<file path="src/rtl/mux_pkg.sv">
// Shared defaults and helper functions for the select/register/skid datapath.
package mux_pkg;

    localparam int DATA_W     = 16;
    localparam int DEF_NUM_IN = 3;
    localparam int DEF_ERR_W  = 8;

    // Select width for n inputs; never narrower than one bit.
    function automatic int clog2(input int n);
        int r;
        int v;
        r = 0;
        v = n - 1;
        while (v > 0) begin
            r++;
            v = v >> 1;
        end
        return (r < 1) ? 1 : r;
    endfunction

    function automatic logic [31:0] sat_inc(input logic [31:0] value,
                                            input logic [31:0] max_value);
        return (value >= max_value) ? value : value + 32'd1;
    endfunction

endpackage

</file>
<file path="src/rtl/mux_sel_reg_if.sv">
// Handshake bundle between the producer/consumer and mux_sel_reg.
interface mux_sel_reg_if import mux_pkg::*; #(
    parameter int WIDTH  = DATA_W,
    parameter int NUM_IN = DEF_NUM_IN,
    parameter int SEL_W  = clog2(NUM_IN),
    parameter int ERR_W  = DEF_ERR_W
);

    logic [NUM_IN*WIDTH-1:0] in_data;
    logic [SEL_W-1:0]        sel;
    logic                    in_valid;
    logic                    in_ready;
    logic [WIDTH-1:0]        out_data;
    logic                    out_valid;
    logic                    out_ready;
    logic                    sel_err;
    logic [ERR_W-1:0]        err_count;

    modport master (
        output in_data, sel, in_valid, out_ready,
        input  in_ready, out_data, out_valid, sel_err, err_count
    );

    modport slave (
        input  in_data, sel, in_valid, out_ready,
        output in_ready, out_data, out_valid, sel_err, err_count
    );

endinterface

</file>
<file path="src/rtl/mux_sel_reg_skid.sv">
// Output register plus one skid entry; in_ready is registered as "skid empty".
module skid_reg #(
    parameter int WIDTH = 16
) (
    input  logic             clk,
    input  logic             rst,
    input  logic [WIDTH-1:0] in_data,
    input  logic             in_valid,
    output logic             in_ready,
    output logic [WIDTH-1:0] out_data,
    output logic             out_valid,
    input  logic             out_ready
);

    logic             ready_q;
    logic             skid_valid;
    logic             skid_next;
    logic [WIDTH-1:0] skid_data;
    logic             accept;
    logic             pop;
    logic             out_free;

    assign accept   = in_valid && ready_q;
    assign pop      = out_valid && out_ready;
    assign out_free = !out_valid || pop;
    // The registered ready comes up as soon as reset drops, so mask it while rst is high.
    assign in_ready = ready_q && !rst;

    always_comb begin
        skid_next = 1'b0;
        if (skid_valid) begin
            skid_next = !out_free;
        end else begin
            skid_next = accept && !out_free;
        end
    end

    always_ff @(posedge clk) begin
        if (rst) begin
            out_valid  <= 1'b0;
            out_data   <= '0;
            skid_valid <= 1'b0;
            skid_data  <= '0;
            ready_q    <= 1'b1;
        end else begin
            ready_q    <= !skid_next;
            skid_valid <= skid_next;
            if (skid_valid) begin
                if (out_free) begin
                    out_data  <= skid_data;
                    out_valid <= 1'b1;
                end
            end else if (accept) begin
                if (out_free) begin
                    out_data  <= in_data;
                    out_valid <= 1'b1;
                end else begin
                    skid_data <= in_data;
                end
            end else if (pop) begin
                out_valid <= 1'b0;
            end
        end
    end

endmodule

</file>
<file path="src/rtl/mux_sel_reg.sv">
// N:1 operand select with hold-last-value on bad selects, error flag/counter,
// and a skid-buffered valid/ready output.
module mux_sel_reg import mux_pkg::*; #(
    parameter int WIDTH  = DATA_W,
    parameter int NUM_IN = DEF_NUM_IN,
    parameter int SEL_W  = clog2(NUM_IN),
    parameter int ERR_W  = DEF_ERR_W
) (
    input  logic          clk,
    input  logic          rst,
    mux_sel_reg_if.slave  bus
);

    localparam logic [31:0] ERR_MAX = 32'((64'd1 << ERR_W) - 64'd1);

    logic [31:0]      sel_ext;
    logic             sel_ok;
    logic             accept;
    logic             ready;
    logic [WIDTH-1:0] chosen;
    logic [WIDTH-1:0] last_word;
    logic             sel_err_q;
    logic [ERR_W-1:0] err_q;

    assign sel_ext = 32'(bus.sel);
    assign sel_ok  = sel_ext < 32'(NUM_IN);
    assign accept  = bus.in_valid && ready;

    // Out-of-range selects fall through to last_word instead of indexing past in_data.
    always_comb begin
        chosen = last_word;
        for (int i = 0; i < NUM_IN; i++) begin
            if (sel_ext == 32'(i)) begin
                chosen = bus.in_data[i*WIDTH +: WIDTH];
            end
        end
    end

    always_ff @(posedge clk) begin
        if (rst) begin
            last_word <= '0;
            sel_err_q <= 1'b0;
            err_q     <= '0;
        end else begin
            sel_err_q <= accept && !sel_ok;
            if (accept && sel_ok) begin
                last_word <= chosen;
            end
            if (accept && !sel_ok) begin
                err_q <= ERR_W'(sat_inc(32'(err_q), ERR_MAX));
            end
        end
    end

    skid_reg #(
        .WIDTH(WIDTH)
    ) u_skid (
        .clk       (clk),
        .rst       (rst),
        .in_data   (chosen),
        .in_valid  (bus.in_valid),
        .in_ready  (ready),
        .out_data  (bus.out_data),
        .out_valid (bus.out_valid),
        .out_ready (bus.out_ready)
    );

    assign bus.in_ready  = ready;
    assign bus.sel_err   = sel_err_q;
    assign bus.err_count = err_q;

endmodule

</file>
<file path="src/flat_wrapper.sv">
// flat-port wrapper written by rule: the top's interface ports become plain ports
module mux_sel_reg_flat import mux_pkg::*;
#(
    parameter int WIDTH  = DATA_W,
    parameter int NUM_IN = DEF_NUM_IN,
    parameter int SEL_W  = clog2(NUM_IN),
    parameter int ERR_W  = DEF_ERR_W
)
  (clk, rst, bus_in_data, bus_sel, bus_in_valid, bus_out_ready, bus_in_ready, bus_out_data, bus_out_valid, bus_sel_err, bus_err_count);
  mux_sel_reg_if #(.WIDTH(WIDTH), .NUM_IN(NUM_IN), .SEL_W(SEL_W), .ERR_W(ERR_W)) bus_i ();
  input  logic clk;
  input  logic rst;
  input wire logic [$bits(bus_i.in_data)-1:0] bus_in_data;
  input wire logic [$bits(bus_i.sel)-1:0] bus_sel;
  input wire logic [$bits(bus_i.in_valid)-1:0] bus_in_valid;
  input wire logic [$bits(bus_i.out_ready)-1:0] bus_out_ready;
  output wire logic [$bits(bus_i.in_ready)-1:0] bus_in_ready;
  output wire logic [$bits(bus_i.out_data)-1:0] bus_out_data;
  output wire logic [$bits(bus_i.out_valid)-1:0] bus_out_valid;
  output wire logic [$bits(bus_i.sel_err)-1:0] bus_sel_err;
  output wire logic [$bits(bus_i.err_count)-1:0] bus_err_count;
  assign bus_i.in_data = bus_in_data;
  assign bus_i.sel = bus_sel;
  assign bus_i.in_valid = bus_in_valid;
  assign bus_i.out_ready = bus_out_ready;
  assign bus_in_ready = bus_i.in_ready;
  assign bus_out_data = bus_i.out_data;
  assign bus_out_valid = bus_i.out_valid;
  assign bus_sel_err = bus_i.sel_err;
  assign bus_err_count = bus_i.err_count;
  mux_sel_reg #(.WIDTH(WIDTH), .NUM_IN(NUM_IN), .SEL_W(SEL_W), .ERR_W(ERR_W)) u_core (.clk(clk), .rst(rst), .bus(bus_i));
endmodule
</file>
<file path="config.mk">
export PLATFORM = ihp-sg13g2
export DESIGN_NAME = mux_sel_reg_flat
export DESIGN_NICKNAME = d
export VERILOG_FILES = /design/src/rtl/mux_pkg.sv /design/src/rtl/mux_sel_reg_if.sv /design/src/rtl/mux_sel_reg_skid.sv /design/src/rtl/mux_sel_reg.sv /design/src/flat_wrapper.sv
export SDC_FILE = /design/constraint.sdc
export NUM_CORES = 1
export LEC_CHECK = 0
export BUFFER_PORTS_ARGS = -buffer_cell sg13g2_buf_2
export CORE_ASPECT_RATIO = 0.75
export CORE_MARGIN = 22
export CORE_UTILIZATION = 50
export CTS_CLUSTER_DIAMETER = 60
export DETAILED_ROUTE_END_ITERATION = 8
export GPL_TIMING_DRIVEN = 0
export PLACE_DENSITY = 0.76
export SYNTH_ARGS = -nofsm -noshare
export SYNTH_HDL_FRONTEND = slang
export SYNTH_SLANG_ARGS = --single-unit
</file>
<file path="constraint.sdc">
create_clock -name clk -period 1.5 [get_ports clk]
set_input_delay 0.45 -clock clk [delete_from_list [all_inputs] [get_ports clk]]
set_output_delay 0.45 -clock clk [all_outputs]
set_load 0.005 [all_outputs]
</file>
---- Yosys cells after proc, flatten, opt, wreduce, memory -nomap -nowiden ----
Cells that the tools add are included.
word-level totals
  output and inout port bits .............. 27
  bits of input ports ..................... 54
  register bits after elaboration ......... 60
operators by class
  bitwise operators ....................... 3
  reductions and logical operators ........ 19
  add/sub/neg operators ................... 1
  magnitude comparators ................... 2
  equality and inequality tests ........... 2
  multiplexer cells ....................... 12
operator list
  cell                   count
  $mux W16               7
  $logic_not A32 Y1      1
  $add A8 B1 Y8 const B  1
  $ge A8 B8 Y1 const B   1
  $logic_and A1 B1 Y1    7
  $logic_not A1 Y1       5
  $mux W1                5
  $reduce_and A2 Y1      2
  $not A1 Y1             3
  $reduce_and A3 Y1      1
  $reduce_bool A3 Y1     1
  $eq A2 B1 Y1 const B   1
  $eq A2 B2 Y1 const B   1
  $lt A2 B2 Y1 const B   1
  $reduce_bool A2 Y1     1
  $logic_or A1 B1 Y1     1

---- Logic depth before layout (Yosys ltp) ----
Gate-level depths: netlist of run 1.
  depth in word-level cells ............... 7
  gate-level depth with buffers ........... 7

---- Cells and area by module ----
From an unflattened synthesis of run 1, not the netlist that was laid out.
second synthesis, totals
  cell total of the unflattened synthesis .. 296
  area total of the unflattened synthesis .. 5980.3 um2
modules (own cells, without submodules)
  module       instances  cells each  area each (um2)  sequential area each (um2)
  skid_reg     1          173         3269.5           1714.6
  mux_sel_reg  1          123         2710.7           1224.7

---- Worst setup path after synthesis of run 1 ----
OpenSTA, ideal clock, no wires.
  path kind ............................... input to register
  from .................................... in rst
  to ...................................... reg u_core.err_q[4] (netlist: u_core.bus.err_count[4])
  arrival ................................. 1098 ps
  path buffers ............................ 2
  cell stages on the path ................. 6
  library setup time ...................... 126 ps
  setup slack ............................. 276 ps
  cell sequence ........................... buf_8 > nand3b_1 > buf_4 > nor4_2 > a21oi_1 > nor3_2
between the ends
  cells in the longest elaborated chain, start to end .. 5
RTL lines
  element                             line                    text
  start: declaration                  flat_wrapper.sv:12      input logic rst;
  $logic_not A1 Y1                    mux_sel_reg_skid.sv:27  assign in_ready = ready_q && !rst;
  $logic_and A1 B1 Y1                 mux_sel_reg_skid.sv:27
  $logic_and A1 B1 Y1                 mux_sel_reg.sv:27       assign accept = bus.in_valid && ready;
  $logic_and A1 B1 Y1                 mux_sel_reg.sv:49       if (accept && !sel_ok) begin
  $reduce_and A2 Y1 (no source line)  n/a
  end signal: assignment              mux_sel_reg.sv:50       err_q <= ERR_W'(sat_inc(32'(err_q), ERR_MAX));
  end: declaration                    mux_sel_reg.sv:23       logic [ERR_W-1:0] err_q;
Several ways; a longest one is shown, not always the timed one.
A chain may end at the register's enable or synchronous reset.

---- Final worst setup path of run 1 ----
  from .................................... in rst
  to ...................................... out bus_in_ready
between the ends
  cells in the longest elaborated chain, start to end .. 2
RTL lines
  element              line                    text
  $logic_not A1 Y1     mux_sel_reg_skid.sv:27
  $logic_and A1 B1 Y1  mux_sel_reg_skid.sv:27
  end: declaration     flat_wrapper.sv:17      output wire logic [$bits(bus_i.in_ready)-1:0] bus_in_ready;
Every way passes these cells.

==> impl_metrics.tcl, run 1 <==
set metrics [dict create \
    worstPathArrival_ns 1.00 \
    vias 2703 \
    core_um2 11200 \
    synth_xor_area_share_pct 0 \
    startpoint_type "input pin" \
    worst_pin_slew_ns 0.324 \
    holdBufCountCts 0 \
    synth_comb_area_leader "simple AND/OR/NAND/NOR gates" \
    hold_violations 0 \
    maxSlewHeadroom_pct 87.1 \
    cp_data_required_time_ns 1.05 \
    wl_metal4_um 331 \
    ys_ff_latch 60 \
    ys_types 29 \
    period_minus_slack_ns 1.45 \
    wl_metal2_um 6600 \
    n_fill_cell 584 \
    hold_start "u_core.u_skid.out_data[12]" \
    synth_area_leader_cell "dfrbpq_1" \
    antenna_found_initial 0 \
    start_util_pct 51.2 \
    hpwl_um 10500 \
    diodes 0 \
    dieArea_um2 22900 \
    tritoncts "done" \
    synth_mux_area_share_pct 11.6 \
    rsz0062_at_grt "no" \
    p_leak_nw 273 \
    clock_latency_ns 0.33 \
    reg2reg_from "u_core.u_skid.skid_valid" \
    setup_viol 0 \
    syn_inst 313 \
    drt_pass1_iterations 4 \
    grt.overflow.total 0 \
    place_congestion 0.566 \
    synth_compound_area_share_pct 12.7 \
    min_path_cells 2 \
    cts_sinks 60 \
    cts_htree_levels 4 \
    postCtsSetupBuffers 0 \
    max_freq_mhz 690 \
    fp.dieW_um 168 \
    status "finished, violations left" \
    critPathMaxFanout 8 \
    synth_simple_gate_area_share_pct 16.0 \
    grt_pass1_wl_um 19600 \
    synth.most_common_cell "dfrbpq_1" \
    cts_buffers 17 \
    synth_top_area_share_pct 51.3 \
    drt_iter0_markers 108 \
    clock-root-buffer "buf_4" \
    vdd_drop_max_mv 8.56 \
    layout.cells.non_filler 489 \
    detail-route-antenna-nets 0 \
    wl_per_cell_um 26.2 \
    synth_common_cells "dfrbpq_1, nand2_1, inv_1" \
    port_buffers 77 \
    power_density_nw_per_um2 529 \
    reg2regPathDepth 8 \
    critPathKind "input pin to primary output" \
    drv_cap 0 \
    tns_ns 0 \
    period_share_pct 96.6 \
    drv_fanout 1 \
    dpl.cell_count 468 \
    synth_top_flop_cell "dfrbpq_1" \
    die_h_um 137 \
    ys_warn_count 1 \
    grt_pass1_vias 2933 \
    grt_usage_pct 7.74 \
    syn_to_final_growth_pct 29.4 \
    drive_gt1_share_pct 24.1 \
    wl_metal3_um 5860 \
    placementRows 24 \
    syn_avg_cell_area_um2 18.3 \
    grt_max_degree 17 \
    finalClockSkew_ns 0.00280 \
    wl_um 12800 \
    clk_pin_slew_worst_paths_ns 0.03 \
    drc 0 \
    ios 81 \
    hp-class "flip-flop to flip-flop" \
    taps 0 \
    yosys-top-cells-area "dfrbpq_1, mux4_1, nand2b_1" \
    avgViaCountPerCell 5.53 \
    report.final.slew_viol_count 0 \
    rrSetupSlack_ns 0.19 \
    final_nets 541 \
    clock_path_buffers 2 \
    end_kind "primary output" \
    violations "fanout limit" \
    synth_seq_area_share_pct 51.3 \
    synth_area_um2 5730 \
    timing.rr.end "u_core.u_skid.out_data[8]" \
    min_to "u_core.u_skid.out_data[12]" \
]
through the flow:
step                worst slack [ns]  util [%]  cell area (um2)  hold WS, ns  power (mW)
floorplan                      0.276         -             6160        0.277        2.53
detailed placement            -0.247      62.5             7000        0.293        2.69
global route                  0.0103      66.3             7420        0.318        4.06
finish                        0.0511      66.3             7420        0.299        3.93
global placement               0.150      61.3             6860        0.287        2.66
CTS                           0.0253      66.2             7410        0.302        3.95
layout by cell type (no fill, tap or decap), drive strengths merged, types with 6 or more instances in the layout:
master	Yosys	final
a221oi	16	16
buf	24	137
nor2	9	9
nor3	6	6
dfrbpq	60	60
a21oi	20	20
nand2	37	37
inv	36	40
o21ai	33	33
nand2b	33	33
tiehi	1	60
mux4	16	16
metal layers:
layer / up-vias / track usage (%) / part of all wire (%)
Metal3: 48 / 12.8 / 46
Metal4: 0 / 0 / 2.6
Metal2: 1219 / 19.1 / 52
Metal1: 1436 / - / -
Metal5: - / 0 / 0
report_power, final:
part | internal (mW) | total [mW] | switching (mW)
Clock | 0.809 | 1.25 | 0.445
Sequential | 2.27 | 2.30 | 0.0303
Combinational | 0.184 | 0.372 | 0.188
Total | 3.26 | 3.93 | 0.664
how the worst max path moves through the flow:
stage | startpoint | endpoint | cells after the start
6_report | rst | bus_in_ready | 6
5_1_grt | rst | bus_in_ready | 6
4_1_cts | rst | bus_in_ready | 6
3_5_place_dp | rst | u_core.u_skid.skid_data[6] | 9
3_3_place_gp | bus_out_ready | u_core.u_skid.out_data[8] | 7
2_1_floorplan | rst | u_core.bus.err_count[4] | 6
worst max-delay path, stage by stage:
cell	delay, ns
buf_8	0.06
buf_2	0.11
buf_2	0.11
buf_2	0.12
nor2b_1	0.07
buf_2	0.09
logic make-up after synthesis:
family | after synthesis
AO/OA/AOI/OAI | 70
buffers and inverters | 60
flip-flops | 60
multiplexers | 19
other | 1
AND/OR/NAND/NOR | 103
repair_timing:
| action | CTS | global route |
|---|---|---|
| setup endpoints to repair | 1 | 1 |
| hold endpoints to repair | 0 | 0 |
| gates resized for setup | 2 | 1 |
final cells by class:
class,count,area (um2),share of cell area (%)
sequential,60,2940,39.6
multi-input combinational,192,2310,31.1
timing repair buffer,96,840,11.3
tie,60,435,5.87
clock buffer,17,392,5.29
buffer,24,281,3.79
inverter,36,196,2.64
clock inverter,4,21.8,0.294
flip-flops by register name, summed over array words and instances (netlist names):
signal	flops
u_core.bus.err_count	8
u_core.u_skid.out_valid	1
u_core.u_skid.ready_q	1
u_core.u_skid.skid_valid	1
u_core.bus.sel_err	1
u_core.u_skid.out_data	16
u_core.u_skid.skid_data	16
u_core.last_word	16
Power figures use the tool's default switching activity.
==> inputs of run 2 (changes only) <==
--- a/config.mk
+++ b/config.mk
@@ -6,4 +6,5 @@
 export NUM_CORES = 1
 export LEC_CHECK = 0
+export ABC_AREA = 0
 export BUFFER_PORTS_ARGS = -buffer_cell sg13g2_buf_2
 export CORE_ASPECT_RATIO = 0.75
@@ -14,4 +15,5 @@
 export GPL_TIMING_DRIVEN = 0
 export PLACE_DENSITY = 0.76
+export RECOVER_POWER = 100
 export SYNTH_ARGS = -nofsm -noshare
 export SYNTH_HDL_FRONTEND = slang
==> constraint.sdc (replaced) <==
create_clock -name clk -period 1.5 [get_ports clk]
set_input_delay 0.15 -clock clk [delete_from_list [all_inputs] [get_ports clk]]
set_output_delay 0.15 -clock clk [all_outputs]
set_load 0.005 [all_outputs]
==> impl_metrics.tcl, run 2 (synthesis results as in run 1) <==
set metrics [dict create \
    grt_pass1_wl_um 19500 \
    drc 0 \
    p_int_mw 3.25 \
    worstPathArrival_ns 1.51 \
    reg2reg_from "u_core.u_skid.ready_q" \
    period_share_pct 89.1 \
    worst_pin_slew_ns 0.459 \
    p_leak_nw 274 \
    vdd_drop_max_mv 7.31 \
    report.final.slew_viol_count 0 \
    ios 81 \
    reg_top3 "u_core.last_word x16, u_core.u_skid.out_data x16, u_core.u_skid.skid_data x16" \
    cp_data_required_time_ns 1.68 \
    taps 0 \
    drv_fanout 1 \
    rrSetupSlack_ns 0.16 \
    cts_htree_levels 4 \
    grt_usage_pct 7.73 \
    vias 2683 \
    maxSlewHeadroom_pct 81.7 \
    min_to "u_core.u_skid.out_data[2]" \
    hpwl_um 10500 \
    port_buffers 77 \
    place_congestion 0.566 \
    grt_pass1_vias 2933 \
    clock_latency_ns 0.33 \
    hold_start "rst" \
    tns_ns 0 \
    end_kind "flip-flop" \
    wl_per_cell_um 26.0 \
    cts_resized 0 \
    start_util_pct 51.2 \
    seqPwrFrac_pct 58.8 \
    grt_max_degree 17 \
    antenna_found_initial 0 \
    comb_power_share_pct 9.2 \
    detail-route-antenna-nets 0 \
    fp.dieW_um 168 \
    startpoint_type "flip-flop" \
    dpl.cell_count 468 \
    max_freq_mhz 749 \
    period_minus_slack_ns 1.34 \
    dp_slack_ns 0.0532 \
    drv_cap 0 \
    final_cell_mix "buf_1, dfrbpq_1, tiehi" \
    setup_ws_ns 0.164 \
    postCtsSetupBuffers 0 \
    power_density_nw_per_um2 534 \
    hold_violations 0 \
    cts_sinks 60 \
    reg2regPathDepth 5 \
    holdBufCountCts 0 \
    grt.overflow.total 0 \
    min_path_cells 3 \
    die_h_um 137 \
    hp-class "input pin to flip-flop" \
    switching_share_pct 16.9 \
    final_common_cell "buf_1" \
    drive_gt1_share_pct 16.0 \
    violations "fanout limit" \
    dieArea_um2 22900 \
    diodes 0 \
    drt_iter0_markers 131 \
    cts_buffers 17 \
    rsz0062_at_grt "no" \
    layout.cells.non_filler 489 \
    pwr-share-clk_pct 32.0 \
    drt_pass1_iterations 4 \
    tritoncts "done" \
    clk_pin_slew_worst_paths_ns 0.03 \
    critPathMaxFanout 5 \
    setup_viol 0 \
    timing.rr.end "u_core.bus.err_count[4]" \
    wl_um 12700 \
    syn_to_final_growth_pct 27.6 \
    power.switching_mw 0.660 \
    clock_path_buffers 2 \
    critPathKind "flip-flop to flip-flop" \
    avgViaCountPerCell 5.49 \
    finalClockSkew_ns 0.00259 \
    placementRows 24 \
    status "finished, violations left" \
    final_nets 541 \
    core_um2 11200 \
    clock-root-buffer "buf_4" \
]
run 2: through the flow:
| step | hold WS, ns | area (um2) | util [%] | power (mW) |
|---|---|---|---|---|
| floorplan | 0.277 | 6160 | - | 2.53 |
| global placement | 0.287 | 6860 | 61.3 | 2.66 |
| detailed placement | 0.293 | 7000 | 62.5 | 2.69 |
| CTS | 0.0412 | 7410 | 66.2 | 3.95 |
| global route | 0.0380 | 7320 | 65.4 | 4.04 |
| finish | 0.0520 | 7320 | 65.4 | 3.91 |
run 2: final cells by class:
class / count / area, um2
Buffer: 24 / 263
Tie cell: 60 / 435
Inverter: 36 / 196
Sequential cell: 60 / 2940
Clock buffer: 17 / 392
Timing Repair Buffer: 96 / 787
Multi-Input combinational cell: 192 / 2280
Clock inverter: 4 / 21.8
Fill cell: 604 / 3880
run 2: how the worst max path moves through the flow:
stage	endpoint	from	slack (ns)
detailed placement	u_core.u_skid.skid_data[6]	rst	0.05
floorplan	u_core.bus.err_count[4]	rst	0.58
CTS	u_core.u_skid.out_data[8]	u_core.u_skid.skid_valid	0.19
finish	u_core.bus.err_count[4]	u_core.u_skid.ready_q	0.16
global placement	u_core.u_skid.out_data[8]	bus_out_ready	0.45
global route	u_core.bus.err_count[4]	u_core.u_skid.ready_q	0.06
run 2: per-layer routing:
| metal | wire (um) | part of all wire (%) | global-route usage (%) | up-vias |
|---|---|---|---|---|
| Metal1 | - | - | - | 1435 |
| Metal2 | 6580 | 52 | 19.0 | 1209 |
| Metal3 | 5860 | 46 | 12.8 | 39 |
| Metal4 | 287 | 2.3 | 0 | 0 |
| Metal5 | 0 | 0 | 0 | - |
run 2: power by group through the flow:
stage / logic [mW] / clock network [mW] / registers (mW)
finish: 0.359 / 1.25 / 2.30
global route: 0.398 / 1.34 / 2.30
CTS: 0.373 / 1.27 / 2.30
detailed placement: 0.371 / 0 / 2.32
global placement: 0.346 / 0 / 2.32
floorplan: 0.220 / 0 / 2.31
run 2: worst max-delay path: stages, from the launching register on:
cell      delay, ns
dfrbpq_1       0.20
nand3b_1       0.09
buf_1          0.14
nor4_1         0.42
a21oi_1        0.18
nor3_1         0.16
